This design was run with modified .lib files in place of the original ASAP7 PDK's. Gate delays, capacitances and power were changed (see the excerpt below), so these are not the results of the original ASAP7. The PDK's .lef, .gds and wire RC files are unchanged.

===== config.mk =====
export PLATFORM = asap7
export DESIGN_NAME = alu_ex_stage
export DESIGN_NICKNAME = d
export VERILOG_FILES = /design/src/rtl/minimips_alu_pkg.sv /design/src/rtl/alu_ex_stage_mult.sv /design/src/rtl/alu_ex_stage.sv
export SDC_FILE = /design/constraint.sdc
export NUM_CORES = 1
export LEC_CHECK = 0
export BC_NLDM_LIB_FILES = /design/modified/asap7sc7p5t_AO_RVT_FF_nldm_211120.lib /design/modified/asap7sc7p5t_INVBUF_RVT_FF_nldm_220122.lib /design/modified/asap7sc7p5t_OA_RVT_FF_nldm_211120.lib /design/modified/asap7sc7p5t_SIMPLE_RVT_FF_nldm_211120.lib /design/modified/asap7sc7p5t_SEQ_RVT_FF_nldm_220123.lib
export CORE_ASPECT_RATIO = 2
export CORE_MARGIN = 1
export CORE_UTILIZATION = 60
export CORNER = BC
export DETAILED_ROUTE_END_ITERATION = 16
export DONT_BUFFER_PORTS = 1
export PLACE_DENSITY = 0.89
export RECOVER_POWER = 100
export SYNTH_ARGS = -nofsm -noshare
export SYNTH_HDL_FRONTEND = slang
export SYNTH_SLANG_ARGS = --single-unit
export TNS_END_PERCENT = 30

===== constraint.sdc =====
# times in ps, capacitances in fF
create_clock -name clk -period 348 [get_ports clk]
set_clock_uncertainty 15 [all_clocks]
set_input_delay 17.4 -clock clk [delete_from_list [all_inputs] [get_ports clk]]
set_output_delay 17.4 -clock clk [all_outputs]
set_load 0.5 [all_outputs]

===== src/rtl/minimips_alu_pkg.sv =====
// Shared definitions for the MiniMIPS execute stage: opcodes, FSM encoding,
// multiplier step count and the single-cycle ALU function.
package minimips_alu_pkg;

  localparam logic [3:0] OP_ADD  = 4'd0;
  localparam logic [3:0] OP_SUB  = 4'd1;
  localparam logic [3:0] OP_AND  = 4'd2;
  localparam logic [3:0] OP_OR   = 4'd3;
  localparam logic [3:0] OP_XOR  = 4'd4;
  localparam logic [3:0] OP_NOR  = 4'd5;
  localparam logic [3:0] OP_SLT  = 4'd6;
  localparam logic [3:0] OP_SLTU = 4'd7;
  localparam logic [3:0] OP_MULT = 4'd8;

  localparam int MULT_STEPS = 32;

  typedef enum logic {
    ST_IDLE = 1'b0,
    ST_MUL  = 1'b1
  } state_t;

  // MULT and the illegal opcodes fall through to zero here.
  function automatic logic [31:0] alu_calc(input logic [3:0] op,
                                           input logic [31:0] a,
                                           input logic [31:0] b);
    logic [31:0] r;
    r = '0;
    case (op)
      OP_ADD:  r = a + b;
      OP_SUB:  r = a - b;
      OP_AND:  r = a & b;
      OP_OR:   r = a | b;
      OP_XOR:  r = a ^ b;
      OP_NOR:  r = ~(a | b);
      OP_SLT:  r = {31'b0, $signed(a) < $signed(b)};
      OP_SLTU: r = {31'b0, a < b};
      default: r = '0;
    endcase
    return r;
  endfunction

  // 32'h8000_0000 maps to itself, which is the correct unsigned magnitude.
  function automatic logic [31:0] magnitude(input logic [31:0] v);
    return v[31] ? -v : v;
  endfunction

endpackage


===== src/rtl/alu_ex_stage_mult.sv =====
// Sequential shift-add multiplier engine (mult_seq_32), one step per cycle.
// Only compiled and used when ALU_MULT_EN is defined.
`ifdef ALU_MULT_EN
module mult_seq_32
  import minimips_alu_pkg::*;
(
  input  logic        clk,
  input  logic        rst_n,
  input  logic        start,
  input  logic [31:0] mag_a,
  input  logic [31:0] mag_b,
  input  logic        sign,
  output logic        done,
  output logic [63:0] product
);

  logic [63:0] acc;
  logic [63:0] mcand;
  logic [31:0] mplier;
  logic [5:0]  cnt;
  logic        neg;

  // Counter parks at MULT_STEPS when idle so no stray steps run.
  always_ff @(posedge clk) begin
    if (!rst_n) begin
      acc    <= '0;
      mcand  <= '0;
      mplier <= '0;
      cnt    <= 6'(MULT_STEPS);
      neg    <= 1'b0;
    end else if (start) begin
      acc    <= '0;
      mcand  <= {32'b0, mag_a};
      mplier <= mag_b;
      cnt    <= '0;
      neg    <= sign;
    end else if (cnt != 6'(MULT_STEPS)) begin
      if (mplier[0]) acc <= acc + mcand;
      mcand  <= mcand << 1;
      mplier <= mplier >> 1;
      cnt    <= cnt + 6'd1;
    end
  end

  assign done    = (cnt == 6'(MULT_STEPS));
  assign product = neg ? -acc : acc;

endmodule
`endif


===== src/rtl/alu_ex_stage.sv =====
// MiniMIPS registered execute stage with valid/ready handshake on both sides.
// Define ALU_MULT_EN to add the multi-cycle signed MULT (hi/result) path.
module alu_ex_stage
  import minimips_alu_pkg::*;
#(
  parameter int WIDTH = 32
) (
  input  logic             clk,
  input  logic             rst_n,
  input  logic             in_valid,
  output logic             in_ready,
  input  logic [3:0]       op,
  input  logic [WIDTH-1:0] a,
  input  logic [WIDTH-1:0] b,
  output logic             out_valid,
  input  logic             out_ready,
  output logic [WIDTH-1:0] result,
  output logic [WIDTH-1:0] hi,
  output logic             busy
);

  logic accept;
  logic drain;

  assign accept = in_valid && in_ready;
  assign drain  = out_valid && out_ready;

`ifdef ALU_MULT_EN
  state_t      state, state_nx;
  logic        mul_start;
  logic        mul_done;
  logic        mul_load;
  logic [63:0] product;

  // A finished product waits in MUL until the output register is free.
  always_comb begin
    state_nx  = state;
    in_ready  = 1'b0;
    busy      = 1'b0;
    mul_start = 1'b0;
    mul_load  = 1'b0;
    case (state)
      ST_IDLE: begin
        in_ready = !out_valid || out_ready;
        if (in_valid && in_ready && op == OP_MULT) begin
          mul_start = 1'b1;
          state_nx  = ST_MUL;
        end
      end
      ST_MUL: begin
        busy = 1'b1;
        if (mul_done && (!out_valid || out_ready)) begin
          mul_load = 1'b1;
          state_nx = ST_IDLE;
        end
      end
      default: state_nx = ST_IDLE;
    endcase
  end

  mult_seq_32 u_mult (
    .clk     (clk),
    .rst_n   (rst_n),
    .start   (mul_start),
    .mag_a   (magnitude(a)),
    .mag_b   (magnitude(b)),
    .sign    (a[WIDTH-1] ^ b[WIDTH-1]),
    .done    (mul_done),
    .product (product)
  );

  always_ff @(posedge clk) begin
    if (!rst_n) begin
      state     <= ST_IDLE;
      out_valid <= 1'b0;
      result    <= '0;
      hi        <= '0;
    end else begin
      state <= state_nx;
      if (mul_load) begin
        result    <= product[31:0];
        hi        <= product[63:32];
        out_valid <= 1'b1;
      end else if (accept && op != OP_MULT) begin
        result    <= alu_calc(op, a, b);
        out_valid <= 1'b1;
      end else if (drain) begin
        out_valid <= 1'b0;
      end
    end
  end
`else
  assign in_ready = !out_valid || out_ready;
  assign busy     = 1'b0;
  assign hi       = '0;

  always_ff @(posedge clk) begin
    if (!rst_n) begin
      out_valid <= 1'b0;
      result    <= '0;
    end else if (accept) begin
      result    <= alu_calc(op, a, b);
      out_valid <= 1'b1;
    end else if (drain) begin
      out_valid <= 1'b0;
    end
  end
`endif

endmodule


===== asap7_excerpts/config.mk =====
# From asap7/config.mk (excerpt)
# The design's config.mk overrides what is set with ?=.
export DONT_USE_CELLS          = *x1p*_ASAP7* *xp*_ASAP7*
export DONT_USE_CELLS          += SDF* ICG*
export MIN_ROUTING_LAYER       ?= M2
export MIN_CLK_ROUTING_LAYER   ?= M4
export MAX_ROUTING_LAYER       ?= M7

===== asap7_excerpts/tech.lef =====
# From asap7/lef/asap7_tech_1x_201209.lef (excerpt)
LAYER M1
  TYPE ROUTING ;
  DIRECTION VERTICAL ;
  PITCH 0.036 ;
  WIDTH 0.018 ;
END M1
LAYER M2
  TYPE ROUTING ;
  DIRECTION HORIZONTAL ;
  WIDTH 0.018 ;
  PITCH 0.045 0.036 ;
END M2
LAYER M3
  TYPE ROUTING ;
  DIRECTION VERTICAL ;
  PITCH 0.036 ;
  WIDTH 0.018 ;
END M3
LAYER M4
  TYPE ROUTING ;
  DIRECTION HORIZONTAL ;
  PITCH 0.048 ;
  WIDTH 0.024 ;
END M4
LAYER M5
  TYPE ROUTING ;
  DIRECTION VERTICAL ;
  PITCH 0.048 ;
  WIDTH 0.024 ;
END M5
LAYER M6
  TYPE ROUTING ;
  DIRECTION HORIZONTAL ;
  PITCH 0.064 ;
  WIDTH 0.032 ;
END M6
LAYER M7
  TYPE ROUTING ;
  DIRECTION VERTICAL ;
  PITCH 0.064 ;
  WIDTH 0.032 ;
  TYPE ROUTING ;
  DIRECTION VERTICAL ;
END M7
# From asap7/lef/asap7sc7p5t_28_R_1x_220121a.lef (excerpt)
SITE asap7sc7p5t
  CLASS CORE ;
  SIZE 0.054 BY 0.270 ;
END asap7sc7p5t

===== asap7_excerpts/setRC.tcl =====
# From asap7/setRC.tcl (excerpt)
# Resistance in kohm and capacitance in fF, per um of wire. Final timing uses extracted values instead.
set_layer_rc -layer M2 -resistance 4.62311E-02 -capacitance 1.84542E-01
set_layer_rc -layer M3 -resistance 3.63251E-02 -capacitance 1.53955E-01
set_layer_rc -layer M4 -resistance 2.03083E-02 -capacitance 1.89434E-01
set_layer_rc -layer M5 -resistance 1.93005E-02 -capacitance 1.71593E-01
set_layer_rc -layer M6 -resistance 1.18619E-02 -capacitance 1.76146E-01
set_layer_rc -layer M7 -resistance 1.25311E-02 -capacitance 1.47030E-01
set_wire_rc -signal -resistance 3.23151E-02 -capacitance 1.73323E-01
set_wire_rc -clock -resistance 5.13971E-02 -capacitance 1.44549E-01

===== asap7_excerpts/modified/cells.lib =====
/* Modified .lib (not the original ASAP7 values) */
/* An excerpt, not the whole library; the values are the modified ones that the flow read. It holds,
   for a selection of cell families, the type with the most total area after synthesis of the first
   run. Some cells of the worst setup path after layout of the first run are included. Delay tables
   are given for some arcs of that path, cut to the rows and columns near its slews and loads. Where
   several tables fit an arc's edges, the slowest sets its delay; tables that set no delay on this
   path are left out. Further tables are examples, with their first few index points only. All files
   have the units and conditions of the first. Other cells, attributes and tables are omitted. */
/* /design/modified/asap7sc7p5t_AO_RVT_FF_nldm_211120.lib (modified) */
library (asap7sc7p5t_AO_RVT_FF_nldm_211120) {
  delay_model : table_lookup;
  capacitive_load_unit (1,ff);
  leakage_power_unit : "1pW";
  time_unit : "1ps";
  voltage_unit : "1V";
  input_threshold_pct_fall : 50;
  input_threshold_pct_rise : 50;
  nom_voltage : 0.77;
  output_threshold_pct_fall : 50;
  output_threshold_pct_rise : 50;
  slew_lower_threshold_pct_fall : 10;
  slew_lower_threshold_pct_rise : 10;
  slew_upper_threshold_pct_fall : 90;
  slew_upper_threshold_pct_rise : 90;
  lu_table_template (delay_template_7x7_x1) {
    variable_1 : input_net_transition;
    variable_2 : total_output_net_capacitance;
  }
  power_lut_template (power_template_7x7_x1) {
    variable_1 : input_transition_time;
    variable_2 : total_output_net_capacitance;
  }
  cell (AO21x1_ASAP7_75t_R) {
    area : 0.08748;
    leakage_power () {
      value : 115.641;
    }
    pin (Y) {
      direction : output;
      function : "(A1 * A2) + (B)";
      internal_power () {
        related_pin : "B";
        when : "(!A1 * !A2)";
        rise_power (power_template_7x7_x1) {
          index_1 ("5, 10, 20");
          index_2 ("0.72, 1.44");
          values ( \
            "0.159441, 0.166941", \
            "0.151785, 0.157957", \
            "0.147302, 0.152897" \
          );
        }
      }
    }
    pin (A1) {
      direction : input;
      capacitance : 0.638608;
    }
    pin (A2) {
      direction : input;
      capacitance : 0.653198;
    }
    pin (B) {
      direction : input;
      capacitance : 0.653497;
    }
  }
  cell (AOI21x1_ASAP7_75t_R) {
    area : 0.11664;
    pin (Y) {
      direction : output;
      function : "(!A1 * !B) + (!A2 * !B)";
      timing () {
        related_pin : "A1";
        timing_sense : negative_unate;
        timing_type : combinational;
        cell_fall (delay_template_7x7_x1) {
          index_1 ("40, 80, 160");
          index_2 ("1.44, 2.88, 5.76");
          values ( \
            "11.7882, 15.452, 21.4253", \
            "14.8437, 19.5283, 27.3561", \
            "18.5717, 24.7433, 35.0357" \
          );
        }
      }
    }
    pin (A1) {
      direction : input;
      capacitance : 1.27698;
    }
    pin (A2) {
      direction : input;
      capacitance : 1.12246;
    }
    pin (B) {
      direction : input;
      capacitance : 1.27887;
    }
  }
}
/* /design/modified/asap7sc7p5t_INVBUF_RVT_FF_nldm_220122.lib (modified) */
library (asap7sc7p5t_INVBUF_RVT_FF_nldm_211120) {
  lu_table_template (delay_template_7x7_x1) {
    variable_1 : input_net_transition;
    variable_2 : total_output_net_capacitance;
  }
  cell (BUFx2_ASAP7_75t_R) {
    area : 0.0729;
    leakage_power () {
      value : 166.129;
    }
    pin (Y) {
      direction : output;
      function : "A";
      timing () {
        related_pin : "A";
        timing_sense : positive_unate;
        timing_type : combinational;
        cell_fall (delay_template_7x7_x1) {
          index_1 ("5, 10, 20");
          index_2 ("1.44, 2.88, 5.76, 11.52");
          values ( \
            "10.5821, 12.3283, 15.3426, 20.8268", \
            "11.8761, 13.6236, 16.6147, 22.0972", \
            "14.3453, 16.0997, 19.093, 24.5421" \
          );
        }
      }
    }
    pin (A) {
      direction : input;
      capacitance : 0.657828;
    }
  }
  cell (INVx1_ASAP7_75t_R) {
    area : 0.04374;
    leakage_power () {
      value : 57.4045;
    }
    pin (Y) {
      direction : output;
      function : "!A";
      timing () {
        related_pin : "A";
        timing_sense : negative_unate;
        timing_type : combinational;
        cell_fall (delay_template_7x7_x1) {
          index_1 ("10, 20");
          index_2 ("0.72, 1.44, 2.88");
          values ( \
            "4.96476, 6.66684, 9.55055", \
            "6.25078, 8.53457, 12.0615" \
          );
        }
      }
    }
    pin (A) {
      direction : input;
      capacitance : 0.724739;
    }
  }
}
/* /design/modified/asap7sc7p5t_OA_RVT_FF_nldm_211120.lib (modified) */
library (asap7sc7p5t_OA_RVT_FF_nldm_211120) {
  lu_table_template (delay_template_7x7_x1) {
    variable_1 : input_net_transition;
    variable_2 : total_output_net_capacitance;
  }
  cell (OA21x2_ASAP7_75t_R) {
    area : 0.10206;
    leakage_power () {
      value : 123.129;
    }
    pin (Y) {
      direction : output;
      function : "(A1 * B) + (A2 * B)";
    }
    pin (A1) {
      direction : input;
      capacitance : 0.630724;
    }
    pin (A2) {
      direction : input;
      capacitance : 0.66146;
    }
    pin (B) {
      direction : input;
      capacitance : 0.649047;
    }
  }
  cell (OAI21x1_ASAP7_75t_R) {
    area : 0.11664;
    pin (Y) {
      direction : output;
      function : "(!A1 * !A2) + (!B)";
      timing () {
        related_pin : "A1";
        timing_sense : negative_unate;
        timing_type : combinational;
        cell_rise (delay_template_7x7_x1) {
          index_1 ("5, 10");
          index_2 ("1.44, 2.88, 5.76");
          values ( \
            "4.96082, 6.88844, 10.7087", \
            "5.72801, 7.66152, 11.4662" \
          );
        }
      }
    }
    pin (A1) {
      direction : input;
      capacitance : 1.26399;
    }
    pin (A2) {
      direction : input;
      capacitance : 1.1005;
    }
    pin (B) {
      direction : input;
      capacitance : 1.40647;
    }
  }
}
/* /design/modified/asap7sc7p5t_SIMPLE_RVT_FF_nldm_211120.lib (modified) */
library (asap7sc7p5t_SIMPLE_RVT_FF_nldm_250407) {
  lu_table_template (delay_template_7x7) {
    variable_1 : input_net_transition;
    variable_2 : total_output_net_capacitance;
  }
  power_lut_template (power_template_7x7) {
    variable_1 : input_transition_time;
    variable_2 : total_output_net_capacitance;
  }
  cell (AND2x2_ASAP7_75t_R) {
    area : 0.08748;
    cell_leakage_power : 168.157;
    leakage_power () {
      value : 168.157;
    }
    pin (Y) {
      direction : output;
      function : "(A * B)";
      internal_power () {
        related_pin : "B";
        rise_power (power_template_7x7) {
          index_1 ("5, 10, 20");
          index_2 ("1.44, 2.88");
          values ( \
            "0.56015, 0.578855", \
            "0.55168, 0.56803", \
            "0.54102, 0.551134" \
          );
        }
      }
    }
    pin (A) {
      direction : input;
      capacitance : 0.701253;
    }
    pin (B) {
      direction : input;
      capacitance : 0.715494;
    }
  }
  cell (AND3x1_ASAP7_75t_R) {
    area : 0.08748;
    pin (Y) {
      direction : output;
      function : "(A * B * C)";
      timing () {
        related_pin : "C";
        timing_sense : positive_unate;
        timing_type : combinational;
        cell_rise (delay_template_7x7) {
          index_1 ("5, 10");
          index_2 ("0.72, 1.44");
          values ( \
            "15.5923, 17.9629", \
            "16.2016, 18.5679" \
          );
        }
      }
    }
    pin (A) {
      direction : input;
      capacitance : 0.810119;
    }
    pin (B) {
      direction : input;
      capacitance : 0.759434;
    }
    pin (C) {
      direction : input;
      capacitance : 0.800317;
    }
  }
  cell (FAx1_ASAP7_75t_R) {
    area : 0.20412;
    pin (CON) {
      direction : output;
      function : "(!A * !B) + (!A * !CI) + (!B * !CI)";
      timing () {
        related_pin : "CI";
        timing_sense : negative_unate;
        timing_type : combinational;
        when : "(!A * B)";
        cell_rise (delay_template_7x7) {
          index_1 ("5, 10, 20");
          index_2 ("0.72, 1.44");
          values ( \
            "7.41114, 9.54635", \
            "8.19511, 10.3441", \
            "9.89005, 12.0294" \
          );
        }
      }
    }
    pin (SN) {
      direction : output;
      function : "(A * B * !CI) + (A * !B * CI) + (!A * B * CI) + (!A * !B * !CI)";
    }
    pin (A) {
      direction : input;
      capacitance : 2.45194;
    }
    pin (B) {
      direction : input;
      capacitance : 2.69038;
    }
    pin (CI) {
      direction : input;
      capacitance : 1.98155;
    }
  }
  cell (MAJx2_ASAP7_75t_R) {
    area : 0.13122;
    cell_leakage_power : 158.86;
    leakage_power () {
      value : 158.86;
    }
    pin (Y) {
      direction : output;
      function : "(A * B) + (A * C) + (B * C)";
    }
    pin (A) {
      direction : input;
      capacitance : 0.792107;
    }
    pin (B) {
      direction : input;
      capacitance : 1.50084;
    }
    pin (C) {
      direction : input;
      capacitance : 1.29247;
    }
  }
  cell (NAND2x1_ASAP7_75t_R) {
    area : 0.08748;
    cell_leakage_power : 129.981;
    leakage_power () {
      value : 129.981;
    }
    pin (Y) {
      direction : output;
      function : "(!A) + (!B)";
      timing () {
        related_pin : "A";
        timing_sense : negative_unate;
        timing_type : combinational;
        cell_fall (delay_template_7x7) {
          index_1 ("5, 10, 20");
          index_2 ("1.44, 2.88");
          values ( \
            "4.44492, 6.26442", \
            "5.07903, 6.92292", \
            "5.92239, 8.02702" \
          );
        }
      }
    }
    pin (A) {
      direction : input;
      capacitance : 1.18688;
    }
    pin (B) {
      direction : input;
      capacitance : 1.1886;
    }
  }
  cell (NOR2x1_ASAP7_75t_R) {
    area : 0.08748;
    cell_leakage_power : 74.3141;
    leakage_power () {
      value : 74.3141;
    }
    pin (Y) {
      direction : output;
      function : "(!A * !B)";
      timing () {
        related_pin : "A";
        timing_sense : negative_unate;
        timing_type : combinational;
        cell_rise (delay_template_7x7) {
          index_1 ("5, 10");
          index_2 ("0.72, 1.44, 2.88");
          values ( \
            "4.73646, 6.05516, 8.63438", \
            "5.58723, 6.94802, 9.54015" \
          );
        }
      }
    }
    pin (A) {
      direction : input;
      capacitance : 0.947813;
    }
    pin (B) {
      direction : input;
      capacitance : 0.960645;
    }
  }
  cell (OR3x1_ASAP7_75t_R) {
    area : 0.08748;
    cell_leakage_power : 89.5522;
    leakage_power () {
      value : 89.5522;
    }
    pin (Y) {
      direction : output;
      function : "(A) + (B) + (C)";
    }
    pin (A) {
      direction : input;
      capacitance : 0.660232;
    }
    pin (B) {
      direction : input;
      capacitance : 0.619319;
    }
    pin (C) {
      direction : input;
      capacitance : 0.652731;
    }
  }
  cell (OR5x1_ASAP7_75t_R) {
    area : 0.11664;
    pin (Y) {
      direction : output;
      function : "(A) + (B) + (C) + (D) + (E)";
      timing () {
        related_pin : "E";
        timing_sense : positive_unate;
        timing_type : combinational;
        cell_rise (delay_template_7x7) {
          index_1 ("5, 10, 20");
          index_2 ("0.72, 1.44, 2.88");
          values ( \
            "8.29988, 9.64617, 12.0395", \
            "9.21034, 10.5508, 12.9418", \
            "10.9714, 12.2963, 14.675" \
          );
        }
      }
    }
    pin (A) {
      direction : input;
      capacitance : 0.573013;
    }
    pin (B) {
      direction : input;
      capacitance : 0.527703;
    }
    pin (C) {
      direction : input;
      capacitance : 0.525679;
    }
    pin (D) {
      direction : input;
      capacitance : 0.526089;
    }
    pin (E) {
      direction : input;
      capacitance : 0.567265;
    }
  }
  cell (TIELOx1_ASAP7_75t_R) {
    area : 0.04374;
    cell_leakage_power : 2.92135;
    leakage_power () {
      value : 2.92135;
    }
    pin (L) {
      direction : output;
      function : "0";
    }
  }
  cell (XOR2x2_ASAP7_75t_R) {
    area : 0.16038;
    cell_leakage_power : 302.822;
    leakage_power () {
      value : 302.822;
    }
    pin (Y) {
      direction : output;
      function : "(A * !B) + (!A * B)";
      timing () {
        related_pin : "A";
        timing_sense : non_unate;
        timing_type : combinational;
        cell_rise (delay_template_7x7) {
          index_1 ("5, 10");
          index_2 ("1.44, 2.88");
          values ( \
            "21.1238, 23.4879", \
            "22.4656, 24.8335" \
          );
        }
      }
    }
    pin (A) {
      direction : input;
      capacitance : 0.906202;
    }
    pin (B) {
      direction : input;
      capacitance : 0.984383;
    }
  }
}
/* /design/modified/asap7sc7p5t_SEQ_RVT_FF_nldm_220123.lib (modified) */
library (asap7sc7p5t_SEQ_RVT_FF_nldm_220123) {
  lu_table_template (delay_template_7x7) {
    variable_1 : input_net_transition;
    variable_2 : total_output_net_capacitance;
  }
  power_lut_template (passive_power_template_7x1) {
    variable_1 : input_transition_time;
  }
  cell (DFFHQNx1_ASAP7_75t_R) {
    area : 0.2916;
    leakage_power () {
      value : 149.191;
    }
    pin (QN) {
      direction : output;
      function : "IQN";
      timing () {
        related_pin : "CLK";
        timing_sense : non_unate;
        timing_type : rising_edge;
        cell_rise (delay_template_7x7) {
          index_1 ("5, 10, 20");
          index_2 ("0.72, 1.44");
          values ( \
            "23.6284, 25.9603", \
            "24.7295, 27.0335", \
            "26.5242, 28.8575" \
          );
        }
      }
    }
    pin (CLK) {
      direction : input;
      capacitance : 0.50635;
      internal_power () {
        when : "(!D * !QN)";
        fall_power (passive_power_template_7x1) {
          index_1 ("5, 10, 20");
          values ( \
            "0.715339, 0.709565, 0.704426" \
          );
        }
      }
    }
    pin (D) {
      direction : input;
      capacitance : 0.602709;
    }
    ff (IQN,IQNN) {
      clocked_on : "CLK";
      next_state : "!D";
    }
  }
}

# results with the modified .lib
=== Cells and area after synthesis of the first run, for the excerpt's cell types ===
{| class="wikitable"
|+ Instances and area
! library cell !! number !! area of all instances (um^2)
|-
| DFFHQNx1 || 33 || 9.623
|-
| AO21x1 || 103 || 9.010
|-
| AND2x2 || 97 || 8.486
|-
| OA21x2 || 79 || 8.063
|-
| BUFx2 || 90 || 6.561
|-
| OR3x1 || 67 || 5.861
|-
| MAJx2 || 44 || 5.774
|-
| INVx1 || 121 || 5.293
|-
| XOR2x2 || 31 || 4.972
|-
| AND3x1 || 43 || 3.762
|-
| NAND2x1 || 39 || 3.412
|-
| NOR2x1 || 37 || 3.237
|-
| OAI21x1 || 26 || 3.033
|-
| AOI21x1 || 18 || 2.100
|-
| FAx1 || 3 || 0.612
|-
| OR5x1 || 5 || 0.583
|-
| TIELOx1 || 1 || 0.044
|-
| other types (29) || 240 || 32.309
|-
| all cells || 1077 || 112.733
|}

=== Worst setup path after layout of the first run, arc by arc ===
Extracted parasitics: loads include the wires, and delays are computed at the effective capacitance, not at the whole load.

* Kind: input -> register
* Arrival at the input port: 17.4 ps

{| class="wikitable"
|+ Arcs
! library cell !! timing arc !! edge in and out !! wire delay to the input (ps) !! slew at the input (ps) !! load capacitance (fF) !! cell delay (ps) !! output arrival (ps)
|-
| BUFx2 || A -> Y || fall -> fall || 0.4 || 1.1 || 3.09 || 11.4 || 29.1
|-
| INVx1 || A -> Y || fall -> rise || 0.5 || 9.1 || 3.04 || 10.6 || 40.2
|-
| NAND2x1 || A -> Y || rise -> fall || 0.2 || 17.4 || 1.81 || 6.1 || 46.5
|-
| AO222x2 || B1 -> Y || fall -> fall || 0.2 || 7.7 || 3.04 || 26.6 || 73.3
|-
| OA211x2 || A2 -> Y || fall -> fall || 0.5 || 12.8 || 2.59 || 13.7 || 87.5
|-
| OAI21x1 || A1 -> Y || fall -> rise || 0.4 || 7.6 || 3.23 || 7.6 || 95.5
|-
| AO21x1 || A2 -> Y || rise -> rise || 0.5 || 12.9 || 8.50 || 27.6 || 123.5
|-
| AOI21x1 || A1 -> Y || rise -> fall || 1.9 || 45.2 || 3.24 || 16.6 || 141.9
|-
| OA222x2 || C1 -> Y || fall -> fall || 0.5 || 21.8 || 0.79 || 13.8 || 156.3
|-
| OR3x1 || A -> Y || fall -> fall || 0.1 || 4.2 || 2.12 || 12.7 || 169.0
|-
| FAx1 || CI -> CON || fall -> rise || 0.2 || 9.0 || 0.73 || 8.1 || 177.2
|-
| OR5x1 || E -> Y || rise -> rise || 0.0 || 14.4 || 1.02 || 10.5 || 187.8
|-
| AND3x1 || C -> Y || rise -> rise || 0.1 || 5.7 || 0.82 || 16.0 || 203.9
|-
| INVx1 || A -> Y || rise -> fall || 0.1 || 10.6 || 0.70 || 5.0 || 208.9
|-
| AO221x1 || C -> Y || fall -> fall || 0.1 || 5.5 || 0.80 || 17.1 || 226.0
|-
| BUFx2 || A -> Y || fall -> fall || 0.1 || 7.3 || 0.84 || 10.4 || 236.5
|-
| AO21x1 || B -> Y || fall -> fall || 0.1 || 4.3 || 0.87 || 12.2 || 248.8
|-
| BUFx2 || A -> Y || fall -> fall || 0.1 || 6.3 || 0.89 || 10.2 || 259.2
|-
| OA21x2 || A1 -> Y || fall -> fall || 0.1 || 4.4 || 0.83 || 8.2 || 267.4
|-
| BUFx2 || A -> Y || fall -> fall || 0.1 || 3.4 || 0.72 || 9.3 || 276.8
|}

* Arrival time: 276.8 ps
* Required time: 364.3 ps
* Setup slack: 87.4 ps

# results with the modified .lib
==> metrics, run 1 <==
status=completed; Max clock buf depth=2; Inst Count DP=around 1100; total CTS buffers=5; Worst Path Arrival=277 ps; total negative slack=0 ps; Synthesis Warnings=1; fraction of layout cells with a size suffix above 1=approximately two fifths; largest net degree at the start of global routing=42; WL M2=approximately 740 um; RSZ-0062 raised after global routing=false; drt total wl=between 3000 and 4000 um; PwrDens=roughly 6900 nW/um^2; Post-synth top flop=DFFHQNx1; Detail Placement HPWL=between 2000 and 2500 um; Finished Layout Cells=roughly 1200; core area=185 um^2; GRT Util Overall=between 10% and 20%; Final Setup Violations=0; max cap viols=0; Post-CTS Setup Inserts=0; drt wl/cell=about 2.6 um; Syn Std Cell Area=around 110 um^2; drt pass-1 iters=4; H-Tree Depth=2; Seq/Total Area, Yosys=about 8.5%; worst slew pin tran=159 ps; Layout Area Growth over Synthesis=3.36%; Die W=~12 um; M3 WL=roughly 1800 um; Rel. slew slack=50.3%; routed via count=about 10000; Root Driver=BUFx4; first-pass GRT wire length=~4700 um; synth unique cells=46; fmax=3840 MHz; leak pwr=around 110 nW; Die Ht=between 20 and 25 um; NumNets Final=1165; VDD IR max=2690 uV; Mapped Avg Cell Area=approximately 0.10 um^2; Seq cells post-synth=33; Hold Fails Final Rpt=0; wire length on M4=between 300 and 400 um; Worst Path Required=~360 ps; io pins=roughly 140; # resized after CTS=0; CTS tree=built; top sig layer=M5; Die Area=250 um^2; vias in the first global route=about 9600; period utilization=approximately three quarters; Ant. Diodes=0; Clock Latency Late Sink=roughly 34 ps; crit path kind=input port to flip-flop; CP startpoint kind=input port; Hold Buf Count CTS=75; Starting Density=60.8%; drt via density=between 8 and 9; 1st-iter DRT viols=a little over 300; clock slew at reported path FFs=between 10 and 15 ps; most frequent cells in the layout=121 x INVx1, 105 x AO21x1, 97 x AND2x2; number of port buffers=0; final-report max-slew violation count=0; R2R setup slack=roughly 130 ps; Critical Path Sink Type=flip-flop; clk sinks=33; worst hold path type=input port to flip-flop; Mapped Cells=between 1000 and 1500; minimum clock period=approximately 260 ps; gp weighted congestion=around 0.62; most common cell after layout, fill and taps aside=INVx1; site row count=between 70 and 80; residual DRC count=0; Routed Antenna Nets=0; Post-synth ARST share=0%; aggregate global routing overflow=0; CP Max Fanout=8
==> synthesized netlist by cell type (all sizes together) (5+ instances only) <==
| cell type | count | area (um^2) |
|---|---|---|
| AND2 | 97 | 8.49 |
| AND3 | 44 | 3.86 |
| AND4 | 11 | 1.12 |
| AO21 | 106 | 9.32 |
| AO22 | 5 | 0.656 |
| AO221 | 38 | 5.55 |
| AO31 | 9 | 2.10 |
| AO32 | 13 | 1.52 |
| AOI21 | 18 | 2.10 |
| AOI221 | 7 | 1.43 |
| BUF | 107 | 8.43 |
| DFFHQN | 33 | 9.62 |
| INV | 121 | 5.29 |
| MAJ | 44 | 5.77 |
| NAND2 | 39 | 3.41 |
| NOR2 | 37 | 3.24 |
| OA21 | 79 | 8.06 |
| OA211 | 41 | 4.78 |
| OAI21 | 26 | 3.03 |
| OAI22 | 10 | 1.46 |
| OR2 | 26 | 2.27 |
| OR3 | 67 | 5.86 |
| OR4 | 14 | 1.43 |
| OR5 | 5 | 0.583 |
| XNOR2 | 25 | 4.04 |
| XOR2 | 32 | 5.15 |
==> power by group <==
| group | total [W] | switching [W] | internal [W] | leakage, nW |
|---|---|---|---|---|
| clock network | 0.000119 | 0.0000571 | 0.0000620 | 1.10 |
| logic | 0.000525 | 0.000244 | 0.000281 | 105 |
| registers | 0.000161 | 0.00000443 | 0.000157 | 5.26 |
==> layer usage <==
| layer | global-route usage (%) | vias to the layer above |
|---|---|---|
| M7 | 0 | - |
| M6 | 0 | 0 |
| M5 | 7.99 | 0 |
| M4 | 4.02 | 222 |
| M3 | 36.8 | 945 |
| M2 | 22.4 | 5351 |
| M1 | - | 3781 |
==> per-stage QoR <==
stage / utilization (%) / area, um^2 / hold WS, ps / worst slack, ps / total power [W]
floorplan: - / 114 / 4.50 / 91.2 / 0.000658
global placement: 59.5 / 110 / 5.00 / 97.4 / 0.000645
detailed placement: 59.5 / 110 / 5.22 / 92.8 / 0.000649
CTS: 62.8 / 116 / 0.137 / 92.3 / 0.000796
global route: 62.9 / 117 / 0.235 / 85.1 / 0.000820
finish: 62.9 / 117 / 1.00 / 87.4 / 0.000805
==> cell type report <==
class | count | area (um^2)
flip-flops and latches | 33 | 9.62
clock buffers | 7 | 0.758
fillers | 1009 | 68.8
repair buffers | 81 | 5.95
well taps | 142 | 4.14
multi-input cells | 815 | 89.3
inverters | 121 | 5.29
tie cells | 33 | 1.44
==> critical path, stage by stage <==
cell and delay, ps:
BUFx2 11, INVx1 11, NAND2x1 6, AO222x2 27, OA211x2 14, OAI21x1 8
AO21x1 28, AOI21x1 17, OA222x2 14, OR3x1 13, FAx1 8, OR5x1 11
AND3x1 16, INVx1 5, AO221x1 17, BUFx2 10, AO21x1 12, BUFx2 10
OA21x2 8, BUFx2 9
==> path summary, 6_finish.rpt <==
path                                         startpoint  cells after the start                 endpoint
worst max-delay path                               b[2]                     20   result[0]$_SDFFE_PN0P_
worst min register to register  result[22]$_SDFFE_PN0P_                      1  result[22]$_SDFFE_PN0P_
worst max register to register   out_valid$_SDFFE_PN0P_                     10   result[0]$_SDFFE_PN0P_
worst min-delay path                              a[13]                      3  result[13]$_SDFFE_PN0P_
==> sequential cells by signal, indices dropped and copies added, names as in the netlist <==
register,count
result,32
out_valid,1
==> logic make-up (layout without fill, tap and decap cells) <==
| logic type | count (synthesis) | count (layout) | synth area share, % |
|---|---|---|---|
| AOI/OAI and AO/OA | 369 | 369 | 38.3 |
| xor gates and xnor gates | 57 | 57 | 8.15 |
| adders and majority gates | 47 | 47 | 5.66 |
| buffers and inverters | 228 | 209 | 12.2 |
| DFF | 33 | 33 | 8.54 |
| other | 1 | 33 | 0.0388 |
| and+or+nand+nor | 342 | 342 | 27.1 |
Note: power is estimated with default switching activity, not from simulation.
==> run 2: changes to the inputs <==
--- a/config.mk
+++ b/config.mk
@@ -8,11 +8,11 @@
 export BC_NLDM_LIB_FILES = /design/modified/asap7sc7p5t_AO_RVT_FF_nldm_211120.lib /design/modified/asap7sc7p5t_INVBUF_RVT_FF_nldm_220122.lib /design/modified/asap7sc7p5t_OA_RVT_FF_nldm_211120.lib /design/modified/asap7sc7p5t_SIMPLE_RVT_FF_nldm_211120.lib /design/modified/asap7sc7p5t_SEQ_RVT_FF_nldm_220123.lib
 export CORE_ASPECT_RATIO = 2
 export CORE_MARGIN = 1
-export CORE_UTILIZATION = 60
+export CORE_UTILIZATION = 59
 export CORNER = BC
 export DETAILED_ROUTE_END_ITERATION = 16
 export DONT_BUFFER_PORTS = 1
-export PLACE_DENSITY = 0.89
+export PLACE_DENSITY = 0.91
 export RECOVER_POWER = 100
 export SYNTH_ARGS = -nofsm -noshare
 export SYNTH_HDL_FRONTEND = slang
==> constraint.sdc (replaced) <==
# times in ps, capacitances in fF
create_clock -name clk -period 210 [get_ports clk]
set_clock_uncertainty 15 [all_clocks]
set_input_delay 10.5 -clock clk [delete_from_list [all_inputs] [get_ports clk]]
set_output_delay 10.5 -clock clk [all_outputs]
set_load 0.5 [all_outputs]
# results with the modified .lib
==> run 2 against run 1 <==
Net effect:
- the flow now finishes with violations (hold timing)
- utilization rose by 3.9 points
- wire length is 6.0% higher
- die area is 1.5% higher
- setup slack worse by 84 ps
- critical path depth shrank 4
- sequential cell count did not move
- sequential power rose by 66%
- final cell count rose by 9.8%
- non-clock buffer count up 118
- sequential share of layout area is 0.63 points lower
- clock power is 82% higher
- total power rose by 81%
- largest power group unchanged
- highest routed layer unchanged
==> metrics, run 2 (synthesis gave the netlist of run 1 again) <==
status=finished with violations; failing checks=hold timing; aggregate global routing overflow=0; CP Max Fanout=10; max FFs per register=32; CP peak stage delay=between 20 and 25 ps; period utilization=just under 100%; largest net degree at the start of global routing=37; most frequent cells in the layout=150 x BUFx2, 119 x INVx1, 104 x AO21x1; H-Tree Depth=2; RSZ-0062 raised after global routing=false; max cap viols=0; first-pass GRT wire length=slightly above 5000 um; drt wl/cell=~2.5 um; Max clock buf depth=2; GRT Util Overall=between 10% and 20%; Die Ht=around 22 um; Starting Density=between 50% and 60%; CTS tree=built; biggest regs=result x32, out_valid x1; Die W=approximately 12 um; CP startpoint kind=input port; CP dominant cell by count=OR3x1; Inst Count DP=approximately 1200; final-report max-slew violation count=0; vias in the first global route=~10000; Clock Latency Late Sink=approximately 35 ps; io pins=roughly 140; total design power=~0.0015 W; Ant. Diodes=0; fillcell total=~770; CP delay by family, top=compound AO/OA/AOI/OAI gates; worst hold path type=input port to flip-flop; Worst Path Required=about 230 ps; final non-filler cell area=roughly 130 um^2; critical path's slowest cell=XNOR2x2; core area=189 um^2; Finished Layout Cells=around 1400; Die Area=254 um^2; WL M2=~820 um; Rel. slew slack=between 60 and 70%; gp weighted congestion=between 0.6 and 0.7; drt total wl=about 3400 um; most common cell after layout, fill and taps aside=BUFx2; worst slew pin tran=about 110 ps; fmax=~4800 MHz; drt via density=8.29; minimum hold slack=-0.311 ps; NumNets Final=around 1300; crit path kind=input port to flip-flop; total CTS buffers=5; site row count=72; leak pwr=126 nW; drt pass-1 iters=4; Final Setup Violations=0; crit-path cells=XNOR2x2, AND2x4, AO32x1, AO21x1, OR3x1, AOI21x1, OA222x2, OR3x1, FAx1, AO21x1, OR3x1, BUFx2, OR3x1, BUFx2, OA21x2, BUFx2; Critical Path Sink Type=flip-flop; worst setup margin=around 3.4 ps; Layout Area Growth over Synthesis=11.9%; clock slew at reported path FFs=between 15 and 20 ps; 1st-iter DRT viols=477; clk sinks=33; post-route core utilization=roughly two thirds; VDD IR max=5100 uV; Routed Antenna Nets=0; routed via count=11200; Biggest register=result; Cell Area, Placed=approximately 110 um^2; CP bufs+invs=3; residual DRC count=0; PwrDens=~12000 nW/um^2; Place WS=-14.8 ps; Hold Fails Final Rpt=1; fraction of layout cells with a size suffix above 1=47.6%; number of port buffers=0; M3 WL=1740 um; Worst Path Arrival=around 220 ps; wire length on M4=just over 600 um; Detail Placement HPWL=2350 um; minimum clock period=~210 ps; Root Driver=BUFx4
## run 2: stage by stage
stage	hold slack [ps]	TNS (ps)
6_report	-0.311	0
2_1_floorplan	-2.40	-39.3
5_1_grt	0.695	0
4_1_cts	0.124	0
3_3_place_gp	-1.89	-11.8
3_5_place_dp	-1.29	-14.8
## run 2: what timing repair did
item                                    4_1_cts  5_1_grt
hold buffers                                143        0
resized for setup                             0        0
setup buffers                                 0        1
hold endpoints to repair                     33        0
endpoints found under the setup margin        0        1
## run 2: worst paths after layout
path                                start                 endpoint  slack [ps]  cells after the start
setup / recovery                    a[17]  result[31]$_SDFFE_PN0P_           3                     16
hold / removal                       a[2]   result[2]$_SDFFE_PN0P_        -0.3                      6
setup reg to reg   out_valid$_SDFFE_PN0P_  result[29]$_SDFFE_PN0P_          19                      9
hold reg to reg   result[11]$_SDFFE_PN0P_  result[11]$_SDFFE_PN0P_          18                      2
## run 2: power by group
group          total [W]  internal [W]  switching [W]
clock           0.000217      0.000112       0.000104
sequential      0.000267      0.000259     0.00000757
combinational   0.000975      0.000541       0.000435
## run 2: per-layer routing
| metal | vias up | GRT usage [%] | part of all wire, % |
|---|---|---|---|
| M2 | 5657 | 29.6 | 24 |
| M1 | 4019 | - | - |
| M3 | 1305 | 34.6 | 51 |
| M7 | - | 0 | 0 |
| M4 | 232 | 5.31 | 18 |
| M6 | 0 | 0 | 0 |
| M5 | 0 | 6.34 | 7.0 |
## run 2: layout make-up
cell class / count / area [um^2] / share of cell area (%)
repair buffers: 199 / 15.3 / 12.2
well taps: 144 / 4.20 / 3.33
clock buffers: 7 / 0.802 / 0.635
flip-flops and latches: 33 / 9.62 / 7.62
multi-input cells: 815 / 89.4 / 70.8
tie cells: 33 / 1.44 / 1.14
inverters: 121 / 5.32 / 4.22
clock inverters: 1 / 0.0875 / 0.0693
## run 2: worst reg2reg max path: cells and delay by family, from the launching register on
kind                   cells  stage delay [ps]
and+or+nand+nor            3               67
buffers and inverters      4               62
DFF                        1               28
AOI/OAI and AO/OA          2               15
==> run 3: changes to the inputs <==
--- a/config.mk
+++ b/config.mk
@@ -12,7 +12,7 @@
 export CORNER = BC
 export DETAILED_ROUTE_END_ITERATION = 16
 export DONT_BUFFER_PORTS = 1
-export PLACE_DENSITY = 0.91
+export PLACE_DENSITY = 0.8
 export RECOVER_POWER = 100
 export SYNTH_ARGS = -nofsm -noshare
 export SYNTH_HDL_FRONTEND = slang
# results with the modified .lib
==> run 3 against run 2 <==
Net effect:
- the run still ends with hold timing unresolved
- critical endpoint unchanged
- sequential power about the same
- sequential share of layout area about the same
- register-to-register slack worse by 4 ps
- clock-buffer cell count grew 1
==> metrics, run 3 (synthesis gave the netlist of run 1 again) <==
status=finished with violations; failing checks=hold timing; GRT Util Overall=about 15%; part of the power in combinational logic=roughly 67%; M3 WL=1670 um; final-report max-slew violation count=0; CP delay by family, top=compound AO/OA/AOI/OAI gates; Root Driver=BUFx4; fraction of layout cells with a size suffix above 1=between 40 and 50%; H-Tree Depth=2; R2R setup slack=~15 ps; NumNets Final=approximately 1300; crit path kind=input port to flip-flop; gp weighted congestion=0.616; worst setup margin=4.26 ps; PwrDens=11500 nW/um^2; clock share of power=between 10 and 15%; CP bufs+invs=5; Die Ht=~22 um; R2R cell count=9; minimum hold slack=-0.331 ps; Die Area=about 250 um^2; CP peak stage delay=around 26 ps; period utilization=between 90% and 100%; Max clock buf depth=2; core area=roughly 190 um^2; site row count=72; max cap viols=0; Hold Fails Final Rpt=1; io pins=approximately 140; max FFs per register=32; residual DRC count=0; P_sw=between 0.0005 and 0.0006 W; Sequential Power Share=a little under a fifth; wire length on M4=around 480 um; drt total wl=between 3000 and 4000 um; Post-CTS Setup Inserts=0; Final Setup Violations=0; critical path's slowest cell=AO222x2; largest net degree at the start of global routing=37; CP startpoint kind=input port; worst slew pin tran=121 ps; Inst Count DP=between 1000 and 1500; drt wl/cell=roughly 2.4 um; first-pass GRT wire length=between 4000 and 5000 um; Clock Latency Late Sink=approximately 34 ps; Layout Area Growth over Synthesis=12.2%; Sw Share=a little under two fifths; minimum clock period=roughly 210 ps; Starting Density=a little under 60%; most frequent cells in the layout=147 x BUFx2, 119 x INVx1, 104 x AO21x1; crit-path cells=BUFx2, INVx2, NAND2x1, AO222x2, OA211x2, OAI21x1, AO21x2, AOI21x1, OA222x2, OR3x1, FAx1, AO21x1, OR3x1, BUFx2, OR3x1, BUFx2, OA21x2, BUFx2; top sig layer=M5; Detail Placement HPWL=2390 um; Finished Layout Cells=1355; P_int=just over 0.0009 W; total negative slack=0 ps; Routed Antenna Nets=0; 1st-iter DRT viols=about 270; vias in the first global route=9899; Rel. slew slack=~62%; hold path depth=5; CP dominant cell by count=BUFx2; Die W=around 12 um; Worst Path Arrival=222 ps; CP Max Fanout=6; fmax=roughly 4900 MHz; WL M2=between 800 and 900 um; Critical Path Sink Type=flip-flop; clk sinks=33; HP Start=b[21]; RSZ-0062 raised after global routing=false; leak pwr=roughly 130 nW; Worst Path Required=about 230 ps; total CTS buffers=5; Cell Area, Placed=about 120 um^2; total design power=0.00146 W; biggest regs=result x32, out_valid x1; worst hold path type=input port to flip-flop; aggregate global routing overflow=0; CTS tree=built; drt pass-1 iters=4; routed via count=10900; Biggest register=result; reg2reg end=result[5]$_SDFFE_PN0P_; Hold EP=result[21]$_SDFFE_PN0P_; most common cell after layout, fill and taps aside=BUFx2; reg2reg start=out_valid$_SDFFE_PN0P_; fillcell total=slightly above 1000; storage element area=a little under 10 um^2; number of port buffers=0; drt via density=8.05; multi-input logic area=89.5 um^2; final non-filler cell area=between 100 and 150 um^2; clock slew at reported path FFs=between 10 and 15 ps; Ant. Diodes=0; VDD IR max=roughly 5600 uV; Place WS=-13.5 ps
run 3: tightest hold or removal path, stage by stage:
cell and delay, ps:
AO21x1 7, OA21x2 6, OR3x1 7, AO221x1 11, OA211x2 9
run 3: timing repair:
action,CTS,global route
gates resized for setup,0,7
endpoints found under the hold margin,33,0
setup endpoints to repair,0,2
hold buffers,140,0
run 3: how the worst max path moves through the flow:
stage	slack [ps]	end	depth (start not counted)	start
6_report	4	result[31]$_SDFFE_PN0P_	18	b[2]
3_5_place_dp	-13	result[0]$_SDFFE_PN0P_	15	a[17]
4_1_cts	0.8	result[31]$_SDFFE_PN0P_	17	b[19]
2_1_floorplan	-27	result[0]$_SDFFE_PN0P_	16	a[17]
3_3_place_gp	-12	result[0]$_SDFFE_PN0P_	15	a[17]
5_1_grt	0.4	result[31]$_SDFFE_PN0P_	18	b[2]
run 3: final cells by class:
type / instances / share of cell area (%)
multi-input cells: 815 / 70.7
inverters: 121 / 4.21
flip-flops and latches: 33 / 7.61
repair buffers: 201 / 12.3
tie cells: 33 / 1.14
clock buffers: 8 / 0.692
well taps: 144 / 3.32
run 3: metrics by stage:
step | util [%] | hold WS, ps
2_1_floorplan | - | -2.40
3_3_place_gp | 61.1 | -1.92
3_5_place_dp | 61.1 | -1.66
4_1_cts | 67.0 | 0.0438
5_1_grt | 66.9 | 0.373
6_report | 66.9 | -0.331
run 3: per-layer routing:
layer	track usage [%]	vias up
M1	-	4024
M2	29.0	5666
M3	33.3	1035
M4	4.88	176
M5	5.80	0
M6	0	0
M7	0	-
run 3: power groups by stage:
stage               logic, W  registers (W)  clock network, W
floorplan           0.000821       0.000273                 0
global placement    0.000855       0.000274                 0
detailed placement  0.000863       0.000274                 0
CTS                 0.000962       0.000267          0.000216
global route        0.000998       0.000267          0.000222
finish              0.000972       0.000266          0.000217
